--- src/rtl/mem_pkg.sv ---
// Shared definitions for the memory-access stage: funct3 encodings, FSM states
// and access-size helpers.
package mem_pkg;

  localparam logic [2:0] F3_B  = 3'b000;
  localparam logic [2:0] F3_H  = 3'b001;
  localparam logic [2:0] F3_W  = 3'b010;
  localparam logic [2:0] F3_BU = 3'b100;
  localparam logic [2:0] F3_HU = 3'b101;

  localparam logic [1:0] SZ_B = 2'd0;
  localparam logic [1:0] SZ_H = 2'd1;
  localparam logic [1:0] SZ_W = 2'd2;

  typedef enum logic [1:0] {
    S_IDLE   = 2'd0,
    S_ACCESS = 2'd1,
    S_DONE   = 2'd2
  } state_t;

  // Unsupported encodings (011, 110, 111) fall into the word class.
  function automatic logic [1:0] acc_size(input logic [2:0] f3);
    case (f3)
      F3_B, F3_BU: return SZ_B;
      F3_H, F3_HU: return SZ_H;
      default:     return SZ_W;
    endcase
  endfunction

endpackage

--- src/rtl/mem_load_align.sv ---
// Load-data alignment: picks the addressed byte/half out of the read word and
// sign- or zero-extends it according to funct3.
module mem_load_align
  import mem_pkg::*;
(
  input  logic [31:0] i_rdata,
  input  logic [1:0]  i_addr,
  input  logic [2:0]  i_funct3,
  output logic [31:0] o_result
);

  logic [7:0]  w_byte;
  logic [15:0] w_half;

  always_comb begin
    w_byte = 8'h00;
    case (i_addr)
      2'd0:    w_byte = i_rdata[7:0];
      2'd1:    w_byte = i_rdata[15:8];
      2'd2:    w_byte = i_rdata[23:16];
      default: w_byte = i_rdata[31:24];
    endcase
    w_half = i_addr[1] ? i_rdata[31:16] : i_rdata[15:0];

    case (i_funct3)
      F3_B:    o_result = {{24{w_byte[7]}}, w_byte};
      F3_BU:   o_result = {24'h000000, w_byte};
      F3_H:    o_result = {{16{w_half[15]}}, w_half};
      F3_HU:   o_result = {16'h0000, w_half};
      default: o_result = i_rdata;
    endcase
  end

endmodule

--- src/rtl/mem_stage.sv ---
// Pipeline MEM stage: ALU results pass straight through; loads/stores run a
// req/ack data-memory transaction while stalling upstream.
// Optional build macro MEM_MISALIGN_TRAP_EN: trap misaligned H/W accesses
// instead of silently aligning them.
module mem_stage
  import mem_pkg::*;
(
  input  logic        clk,
  input  logic        rst,
  input  logic        ExValid,
  input  logic [31:0] ExAluResult,
  input  logic [31:0] ExStoreData,
  input  logic [4:0]  ExRd,
  input  logic        ExRegWrite,
  input  logic        ExMemRead,
  input  logic        ExMemWrite,
  input  logic [2:0]  ExFunct3,
  output logic        DmemReq,
  output logic        DmemWe,
  output logic [31:0] DmemAddr,
  output logic [31:0] DmemWdata,
  output logic [3:0]  DmemBe,
  input  logic [31:0] DmemRdata,
  input  logic        DmemAck,
  output logic [31:0] MemResult,
  output logic        MemRegWrite,
  output logic [4:0]  MemRd,
  output logic        MemStall,
  output logic        MemMisalign,
  output logic [1:0]  DbgState
);

  state_t      r_state, w_next;
  logic [31:0] r_addr, r_wdata, r_result;
  logic [3:0]  r_be;
  logic        r_we, r_regwrite, r_misalign;
  logic [2:0]  r_funct3;
  logic [4:0]  r_rd;

  logic        w_memop, w_mis;
  logic [1:0]  w_size;
  logic [31:0] w_addr, w_wdata, w_load_data;
  logic [3:0]  w_be;

  assign w_memop = ExValid && (ExMemRead || ExMemWrite);

  always_comb begin
    w_size = acc_size(ExFunct3);
    w_addr = ExAluResult;
`ifdef MEM_MISALIGN_TRAP_EN
    w_mis = ((w_size == SZ_H) && ExAluResult[0]) ||
            ((w_size == SZ_W) && (ExAluResult[1:0] != 2'b00));
`else
    w_mis = 1'b0;
    if (w_size == SZ_H)      w_addr[0]   = 1'b0;
    else if (w_size == SZ_W) w_addr[1:0] = 2'b00;
`endif
    case (w_size)
      SZ_B: begin
        w_be    = 4'b0001 << w_addr[1:0];
        w_wdata = {4{ExStoreData[7:0]}};
      end
      SZ_H: begin
        w_be    = 4'b0011 << {w_addr[1], 1'b0};
        w_wdata = {2{ExStoreData[15:0]}};
      end
      default: begin
        w_be    = 4'b1111;
        w_wdata = ExStoreData;
      end
    endcase
  end

  mem_load_align u_align (
    .i_rdata  (DmemRdata),
    .i_addr   (r_addr[1:0]),
    .i_funct3 (r_funct3),
    .o_result (w_load_data)
  );

  always_ff @(posedge clk or posedge rst) begin
    if (rst) begin
      r_state    <= S_IDLE;
      r_addr     <= '0;
      r_wdata    <= '0;
      r_be       <= '0;
      r_we       <= 1'b0;
      r_funct3   <= '0;
      r_rd       <= '0;
      r_regwrite <= 1'b0;
      r_result   <= '0;
      r_misalign <= 1'b0;
    end else begin
      r_state <= w_next;
      if (r_state == S_IDLE && w_memop) begin
        r_addr     <= w_addr;
        r_wdata    <= w_wdata;
        r_be       <= w_be;
        r_we       <= ExMemWrite && !ExMemRead;
        r_funct3   <= ExFunct3;
        r_rd       <= ExRd;
        r_regwrite <= ExRegWrite;
        r_result   <= '0;
        r_misalign <= w_mis;
      end
      if (r_state == S_ACCESS && DmemAck && !r_we) r_result <= w_load_data;
    end
  end

  // Outputs are forced to zero while reset is high, including the
  // combinational pass-through path.
  always_comb begin
    w_next      = r_state;
    DmemReq     = 1'b0;
    MemResult   = '0;
    MemRd       = '0;
    MemRegWrite = 1'b0;
    MemStall    = 1'b0;
    case (r_state)
      S_IDLE: begin
        if (w_memop) begin
          MemStall = 1'b1;
          w_next   = w_mis ? S_DONE : S_ACCESS;
        end else if (ExValid) begin
          MemResult   = ExAluResult;
          MemRd       = ExRd;
          MemRegWrite = ExRegWrite;
        end
      end
      S_ACCESS: begin
        DmemReq  = 1'b1;
        MemStall = 1'b1;
        if (DmemAck) w_next = S_DONE;
      end
      S_DONE: begin
        MemResult   = r_result;
        MemRd       = r_rd;
        MemRegWrite = r_regwrite && !r_we && !r_misalign;
        w_next      = S_IDLE;
      end
      default: w_next = S_IDLE;
    endcase
    if (rst) begin
      DmemReq     = 1'b0;
      MemResult   = '0;
      MemRd       = '0;
      MemRegWrite = 1'b0;
      MemStall    = 1'b0;
    end
  end

  assign DmemWe    = r_we;
  assign DmemAddr  = {r_addr[31:2], 2'b00};
  assign DmemWdata = r_wdata;
  assign DmemBe    = r_be;
  assign DbgState  = r_state;

`ifdef MEM_MISALIGN_TRAP_EN
  assign MemMisalign = (r_state == S_DONE) && r_misalign;
`else
  assign MemMisalign = 1'b0;
`endif

endmodule
--- config.mk ---
export PLATFORM = ihp-sg13g2
export DESIGN_NAME = mem_stage
export DESIGN_NICKNAME = d
export VERILOG_FILES = /design/src/rtl/mem_pkg.sv /design/src/rtl/mem_load_align.sv /design/src/rtl/mem_stage.sv
export SDC_FILE = /design/constraint.sdc
export NUM_CORES = 1
export LEC_CHECK = 0
export ABC_AREA = 0
export BUFFER_PORTS_ARGS = -buffer_cell sg13g2_buf_2
export CAP_MARGIN = 25
export CORE_MARGIN = 17
export CORE_UTILIZATION = 25
export CTS_BUF_LIST = sg13g2_buf_8
export CTS_CLUSTER_DIAMETER = 100
export DETAILED_ROUTE_END_ITERATION = 7
export SLEW_MARGIN = 20
export SYNTH_ARGS = -nofsm -noshare
export SYNTH_HDL_FRONTEND = slang
export SYNTH_SLANG_ARGS = --single-unit
--- constraint.sdc ---
create_clock -name clk -period 3.4 [get_ports clk]
set_input_delay 0 -clock clk [delete_from_list [all_inputs] [get_ports clk]]
set_output_delay 0 -clock clk [all_outputs]
set_load 0.005 [all_outputs]
* Yosys cells after proc, flatten, opt, wreduce, memory -nomap -nowiden *
Cells that the tools add are included.

word-level totals
  flip-flop bits (word level) = 112
  input port bits = 111
  output and inout bits = 112
  logic and storage cells = 74

cells by class
  equality and inequality tests = 14
  shift-type cells = 2
  muxes and demuxes = 31
  reductions and logical operators = 18

operators with widths
  cell                                                                   count
  32-bit two-way mux                                                     5
  32-bit one-hot mux with 2 select lines                                 2
  32-bit one-hot mux with 4 select lines                                 1
  8-bit one-hot mux with 3 select lines                                  1
  16-bit two-way mux                                                     1
  5-bit two-way mux                                                      3
  3-bit equality test, second input constant                             4
  5-bit one-hot mux with 2 select lines                                  1
  1-bit two-way mux                                                      9
  2-bit one-hot mux with 2 select lines                                  2
  4-bit one-hot mux with 2 select lines                                  1
  2-bit by 1-bit equality test with 1-bit output, second input constant  3
  2-bit equality test, second input constant                             3
  3-bit by 1-bit equality test with 1-bit output, second input constant  2
  1-bit logical AND                                                      6
  2-bit zero test                                                        3
  3-bit zero test                                                        2
  2-bit two-way mux                                                      3
  2-bit inequality test, second input constant                           2
  1-bit one-hot mux with 2 select lines                                  2
  2-bit OR reduction                                                     2
  1-bit by 2-bit left shift with 4-bit output, first input constant      1
  2-bit by 2-bit left shift with 4-bit output, first input constant      1
  1-bit zero test                                                        2
  other kinds (3)                                                        3

* Longest topological paths before layout *
Gate-level depths: netlist of the first run.

  depth in word-level cells = 8
  depth in mapped cells = 7
  mapped depth without buffers = 4

* By module *
From an unflattened synthesis of the first run, not the netlist that was laid out.

second synthesis, totals
  cell total of the unflattened synthesis = 686
  area, all modules = 11,992.4 µm²

by module, submodules not included
  module          instances  cells each  area an instance (µm²)  sequential area each (µm²)
  mem_stage       1          546         10,525.3                5,486.7
  mem_load_align  1          140         1,467.1                 0.0

* Least setup slack after synthesis of the first run *
No wires, ideal clock.

  kind = reg-to-reg
  from = register r_addr[1]
  to = register r_result[16]
  library setup time = 0.125 ns
  arrival = 0.895 ns
  required time = 3.275 ns
  path slack = 2.380 ns
  cell stages (with the launch flop) = 8
  buffers on the path = 3
  period minus slack after synthesis = 1.020 ns
  cells stage by stage = dfrbpq_1 -> buf_16 -> mux2_2 -> and3_1 -> o21ai_1 -> buf_4 -> buf_8 -> nand3_1

between the ends
  longest elaborated chain between the ends = 4
  elaborated cells between the ends (all ways) = 7
  those cells by class = eq/ne (2); mux (4); reduce/logical (1)

RTL lines
  item                                               line                  RTL
  from (decl)                                        mem_stage.sv:34       logic [31:0] r_addr, r_wdata, r_result;
  from (signal assigned)                             mem_stage.sv:96       r_addr <= w_addr;
  2-bit equality test, or another cell as far along  mem_load_align.sv:17  case (i_addr)
  8-bit one-hot mux with 3 select lines              mem_load_align.sv:17
  32-bit one-hot mux with 4 select lines *           mem_load_align.sv:25  case (i_funct3)
  32-bit two-way mux *                               mem_stage.sv:106      if (r_state == S_ACCESS && DmemAck && !r_we) r_result <= w_load_data;
  to (signal assigned)                               mem_stage.sv:106
  to (decl)                                          mem_stage.sv:34

Every way passes the cells marked *; elsewhere a longest branch is shown, timed or not.
A chain may end at the register's enable or synchronous reset.

* Final worst setup path of the first run *
  from = input ExMemRead
  to = output MemResult[11]

between the ends
  longest elaborated chain between the ends = 5

RTL lines
  item                                    line              RTL
  from (decl)                             mem_stage.sv:15   input logic ExMemRead,
  1-bit logical OR                        mem_stage.sv:45   assign w_memop = ExValid && (ExMemRead || ExMemWrite);
  1-bit logical AND                       mem_stage.sv:45
  32-bit two-way mux                      mem_stage.sv:121  if (w_memop) begin
  32-bit one-hot mux with 2 select lines  mem_stage.sv:119  case (r_state)
  32-bit two-way mux                      mem_stage.sv:143  if (rst) begin
  to (decl)                               mem_stage.sv:25   output logic [31:0] MemResult,

No other way between the ends.

==> results.cfg, run 1 <==
[worst_hold_path]
hold_class = in2reg

[pwr]
combPwrFrac_pct = 23.5
cellPowerDensity_nw_per_um2 = 297.2
leakage_nw = 1859
power_frac_clock_pct = 16.1
seqPwrFrac_pct = 60.4
p_int_w = 0.003302
irDropWorstVdd_v = 0.003239
p_switching_w = 0.0009650
swShare_pct = 22.61

[logic_synthesis]
muxShareOfSynthArea_pct = 10.67
synth_cell_type_count = 28
syn-cell-area_um2 = 10920
synth_seq_cells = 112
synth_warnings = 1
synth_area_per_cell_um2 = 17.17
synth_comb_area_leader = simple AND/OR/NAND/NOR gates
synth_compound_area_share_pct = 13.64
ys_seq_area_share_pct = 50.27
synthSimpleGateAreaFrac_pct = 17.04
syn_inst = 636
synth_flop_cell = dfrbpq_1
yosys.area_share.xor_xnor_pct = 0

[outcome]
status = finished, violations left
failed_checks = max-fanout violations

[worst_setup_path]
r2r_cells = 8
cp_max_fo = 8
critPathLaunchType = input port
path_cells = dlygate4sd3_1 > buf_2 > or2_1 > nor4_2 > buf_1 > buf_1 > a22oi_1 > nor2_1 > buf_2
rrSetupSlack_ps = 1720
cp.depth = 9
critPathSlowestCell = dlygate4sd3_1
cp-endpoint = MemResult[11]
crit_start = ExMemRead
crit_family = buffers and inverters
worstSetupPathType = in2out
critPathMaxStageDelay_ps = 360
r2r-end = DmemWdata[18]
crit_path_end_kind = primary output
r2r-start = DbgState[1]
crit_buf_inv = 5
arrival_ps = 1720
worst_ep_required_time_ps = 3400

[placement]
dp_slack_ps = 1680
port-buffer-count = 219
gp_congestion = 0.5687
hpwl_um = 24500

[timing]
whs_ps = 26.08
fin_skew_ps = 7.839
tns_ps = 0
worst_slack_ps = 1680
worst_pin_slew_ps = 344.5
period_needed_ps = 1720
min_period_over_period_pct = 50.58
drv_fanout = 1
timing.fmax_mhz = 581.5
hold_viol_final = 0
slew_violations = 0
setup_violations = 0
rsz0062_at_grt = false
max_slew_margin_pct = 86.26

[grt]
grt_pass1_vias = 5898
grt_pass1_wl_um = 43860
track_usage_pct = 6.670
antenna_found_initial = 0
gr-total-overflow = 0
grt_max_degree = 17

[drt]
route.metal4.wl_um = 629
wl_metal3_um = 14220
wire_per_inst_um = 32.10
topRoutingLayerUsed = Metal4
first_pass_iters = 5
drc = 0
num_vias = 5690
viasPerCell = 5.989
wirelength_um = 30500
postRouteAntennaNets = 0
drt_first_iter_violations = 255
route.layer.metal2.wl_um = 15650

[floorplan]
ios = 223
fp.dieH_um = 243.0
start_util_pct = 25.67
rows = 54
core-area_um2 = 42520
taps = 0
die_w_um = 243.0
dieArea_um2 = 59030

[finish]
diodes = 0
final_cell_mix = 219 x buf_2, 112 x dfrbpq_1, 85 x buf_1
fillCellCount = 2737
final_common_cell = buf_2
drive_above_1_share_pct = 25.47
syn2layout_area_growth_pct = 31.56
nNetsFinal = 1063

[clocking]
cts_tree = built
cts_resized = 0
htreeDepth = 4
cts_buffers = 17
clockRootBuffer = buf_8
clk_pin_slew_worst_paths_ps = 40
cts_sinks = 112
cts_buffer_depth = 2
clk_latency_ps = 240

[run]
max_cap_violations = 0
## worst min-delay path: cells and delay by family
family          cells  cell delay [ps]
buf+inv             1               60
compound gates      2              170
## synth_stat cells, types with 3 or more instances
library cell,n,area [um^2]
buf_2,16,145.2
and2_1,3,27.22
nor3_1,6,54.43
nor2_1,47,341.1
nor2b_1,39,353.8
a21oi_1,33,299.4
a21o_1,12,152.4
mux2_1,62,1125
or2_1,5,45.36
dfrbpq_1,112,5487
a221oi_1,6,87.09
buf_1,53,384.7
buf_4,15,217.7
a22oi_1,55,596.7
nand2_1,55,399.2
nand3_1,42,381.0
buf_8,3,70.76
o21ai_1,39,353.8
inv_1,8,43.55
nand2b_1,7,63.50
and3_1,9,114.3
## metal layers
layer,vias to the layer above,track usage (%)
Metal1,2904,-
Metal2,2658,15.80
Metal3,128,11.30
Metal4,0,0
Metal5,-,0
## metrics by stage
step                instance area [um^2]  power (W)  cells  util (%)
CTS                                14350   0.004303    949     33.74
detailed placement                 12670   0.003549    854     29.80
finish                             14360   0.004269    950     33.78
global placement                   12670   0.003533    854     29.80
floorplan                          10930   0.003142    638         -
global route                       14360   0.004473    950     33.78
## power by group through the flow
stage / Combinational [W] / Clock, W / Sequential, W
floorplan: 0.000615 / 0 / 0.00253
global placement: 0.000930 / 0 / 0.00260
detailed placement: 0.000947 / 0 / 0.00260
CTS: 0.00101 / 0.000707 / 0.00259
global route: 0.00110 / 0.000749 / 0.00262
finish: 0.00100 / 0.000686 / 0.00258
## flip-flops by register name, summed over array words and instances (netlist names)
signal,cells
r_rd,5
r_funct3,3
DmemBe,4
DmemWe,1
r_result,32
r_addr,32
DmemWdata,32
r_regwrite,1
DbgState,2
## cell type report
class | instances | area [um^2] | share of cell area [%]
flip-flops and latches | 112 | 5487 | 38.20
multi-input cells | 427 | 4516 | 31.44
repair buffers | 383 | 3894 | 27.11
clock buffers | 17 | 401.0 | 2.792
inverters | 8 | 43.55 | 0.3032
tie cells | 3 | 21.77 | 0.1516
## repair_timing
action / in CTS / in global routing
hold buffers: 78 / 1
hold endpoints to repair: 80 / 1
setup buffers: 0 / 0
## worst min path at each step
stage                         start       endpoint  depth (start not counted)
finish              ExStoreData[16]  DmemWdata[16]                          3
global route           DmemRdata[4]    r_result[4]                          3
CTS                    DmemRdata[4]    r_result[4]                          3
detailed placement        ExMemRead         DmemWe                          2
global placement          ExMemRead         DmemWe                          2
floorplan                 ExMemRead         DmemWe                          1
## kinds of logic (layout without fill, tap and decap cells)
kind of cell    after synthesis  in the layout
mux                          64             64
simple gates                218            218
compound gates              145            145
buf+inv                      96            408
other cells                   1              3
flops                       112            112
Note: power is estimated with default switching activity, not from simulation.
==> inputs of run 2 (changes only) <==
==> constraint.sdc (replaced) <==
create_clock -name clk -period 1.8 [get_ports clk]
set_input_delay 0 -clock clk [delete_from_list [all_inputs] [get_ports clk]]
set_output_delay 0 -clock clk [all_outputs]
set_load 0.005 [all_outputs]
==> run 2 against run 1 <==
The run still ends with max-fanout violations unresolved. Via count down 1.2%. Die area unchanged. Sequential share of layout area down 0.28 points. Clock skew down 2.4 ps. Global-route usage up 0.17 points. Core utilization up 0.25 points. Wire length up 2.2%. Critical endpoint is now MemResult[8]. Largest cell class unchanged. Largest power group unchanged. Highest routed layer unchanged.
==> results.cfg, run 2 (synthesis results as in run 1) <==
[drt]
wire_per_inst_um = 32.59
num_vias = 5622
wirelength_um = 31150
drt_first_iter_violations = 370
first_pass_iters = 4
viasPerCell = 5.881
postRouteAntennaNets = 0
drc = 0

[timing]
setup_violations = 0
hold_viol_final = 0
drv_fanout = 1
period_needed_ps = 1485
slew_violations = 0
max_slew_margin_pct = 86.09
worst_pin_slew_ps = 348.9
whs_ps = 23.38
timing.fmax_mhz = 673.6
min_period_over_period_pct = 82.48
rsz0062_at_grt = false
tns_ps = 0
fin_skew_ps = 5.410

[pwr]
power_frac_clock_pct = 15.9
leakage_nw = 1858
p_switching_w = 0.001825
combPwrFrac_pct = 23.7
p_int_w = 0.006262
cellPowerDensity_nw_per_um2 = 559.1
swShare_pct = 22.57
irDropWorstVdd_v = 0.006963
seqPwrFrac_pct = 60.4

[clocking]
clockRootBuffer = buf_8
clk_pin_slew_worst_paths_ps = 30
cts_buffer_depth = 2
clk_latency_ps = 240
cts_sinks = 112
htreeDepth = 4
cts_buffers = 17
cts_tree = built
cts_setup_buffers = 0
cts_resized = 0

[worst_setup_path]
critPathMaxStageDelay_ps = 370
arrival_ps = 1480
cp.depth = 9
r2r_cells = 6
cp-endpoint = MemResult[8]
worst_ep_required_time_ps = 1800
crit_start = ExMemRead
crit_buf_inv = 5
critPathSlowestCell = dlygate4sd3_1
critPathLaunchType = input port
cp_max_fo = 8
r2r-start = r_addr[1]
worstSetupPathType = in2out
r2r-end = r_result[20]
crit_family = buffers and inverters
rrSetupSlack_ps = 480
crit_path_end_kind = primary output
path_cells = dlygate4sd3_1 > buf_2 > or2_1 > nor4_2 > buf_1 > buf_1 > a22oi_1 > nor2_1 > buf_2

[grt]
track_usage_pct = 6.838
grt_pass1_wl_um = 44990
antenna_found_initial = 0
gr-total-overflow = 0
grt_max_degree = 17
grt_pass1_vias = 5989

[finish]
fin_cells = 956
drive_above_1_share_pct = 26.78
syn2layout_area_growth_pct = 32.52
diodes = 0
final_cell_mix = 227 x buf_2, 112 x dfrbpq_1, 79 x buf_1
final_common_cell = buf_2
nNetsFinal = 1069

[outcome]
failed_checks = max-fanout violations
status = finished, violations left

[floorplan]
dieArea_um2 = 59030
fp.dieH_um = 243.0
start_util_pct = 25.67
core-area_um2 = 42520
taps = 0
die_w_um = 243.0
ios = 223
rows = 54

[worst_hold_path]
worstHoldStart = DmemRdata[8]
hold_class = in2reg

[run]
max_cap_violations = 0

[placement]
port-buffer-count = 219
hpwl_um = 24970
dpl.cell_count = 861
gp_congestion = 0.5623
run 2: worst register-to-register path: cells and delay by family (launching register included):
kind                   cells  stage delay [ps]
AND/OR/NAND/NOR            2              200
AO/OA/AOI/OAI              1              100
buffers and inverters      2              390
multiplexers               1              230
flip-flops                 1              250
run 2: worst min-delay path by stage:
stage / to / slack, ps / depth (start not counted)
2_1_floorplan: DmemWe / 70 / 1
3_3_place_gp: DmemWe / 140 / 2
3_5_place_dp: DmemWe / 150 / 2
4_1_cts: DmemWdata[11] / 3 / 4
5_1_grt: r_result[4] / 9 / 3
6_report: r_result[8] / 20 / 3
run 2: area by class of cell:
class | instances | area (um^2)
fillers | 2727 | 28050
flip-flops and latches | 112 | 5487
multi-input cells | 427 | 4516
repair buffers | 389 | 3997
clock buffers | 17 | 401.0
inverters | 8 | 45.36
tie cells | 3 | 21.77
run 2: layer usage:
| metal | routed length [um] | global-route usage (%) | up-vias |
|---|---|---|---|
| Metal3 | 14270 | 11.47 | 118 |
| Metal1 | - | - | 2911 |
| Metal4 | 886 | 0.1626 | 0 |
| Metal5 | 0 | 0 | - |
| Metal2 | 16000 | 16.18 | 2593 |
run 2: power by group through the flow:
stage / Combinational [W] / Sequential [W] / Clock, W
floorplan: 0.00116 / 0.00476 / 0
global placement: 0.00178 / 0.00493 / 0
detailed placement: 0.00181 / 0.00493 / 0
CTS: 0.00192 / 0.00490 / 0.00133
global route: 0.00210 / 0.00497 / 0.00141
finish: 0.00192 / 0.00489 / 0.00129
run 2: timing repair:
item                                    CTS  global route
endpoints found under the setup margin    0             0
hold endpoints to repair                 83             0
hold buffers                             78             0
run 2: through the flow:
stage                     utilization, %  cell area (um^2)  setup slack (ps)  power [W]
after detailed placement           30.09             12790             460.8   0.006739
after CTS                          34.02             14470             299.3   0.008160
after floorplan                        -             10930             336.0   0.005922
after global placement             30.09             12790             523.4   0.006707
final                              34.02             14470             315.4   0.008089
after global routing               34.02             14470             141.7   0.008481
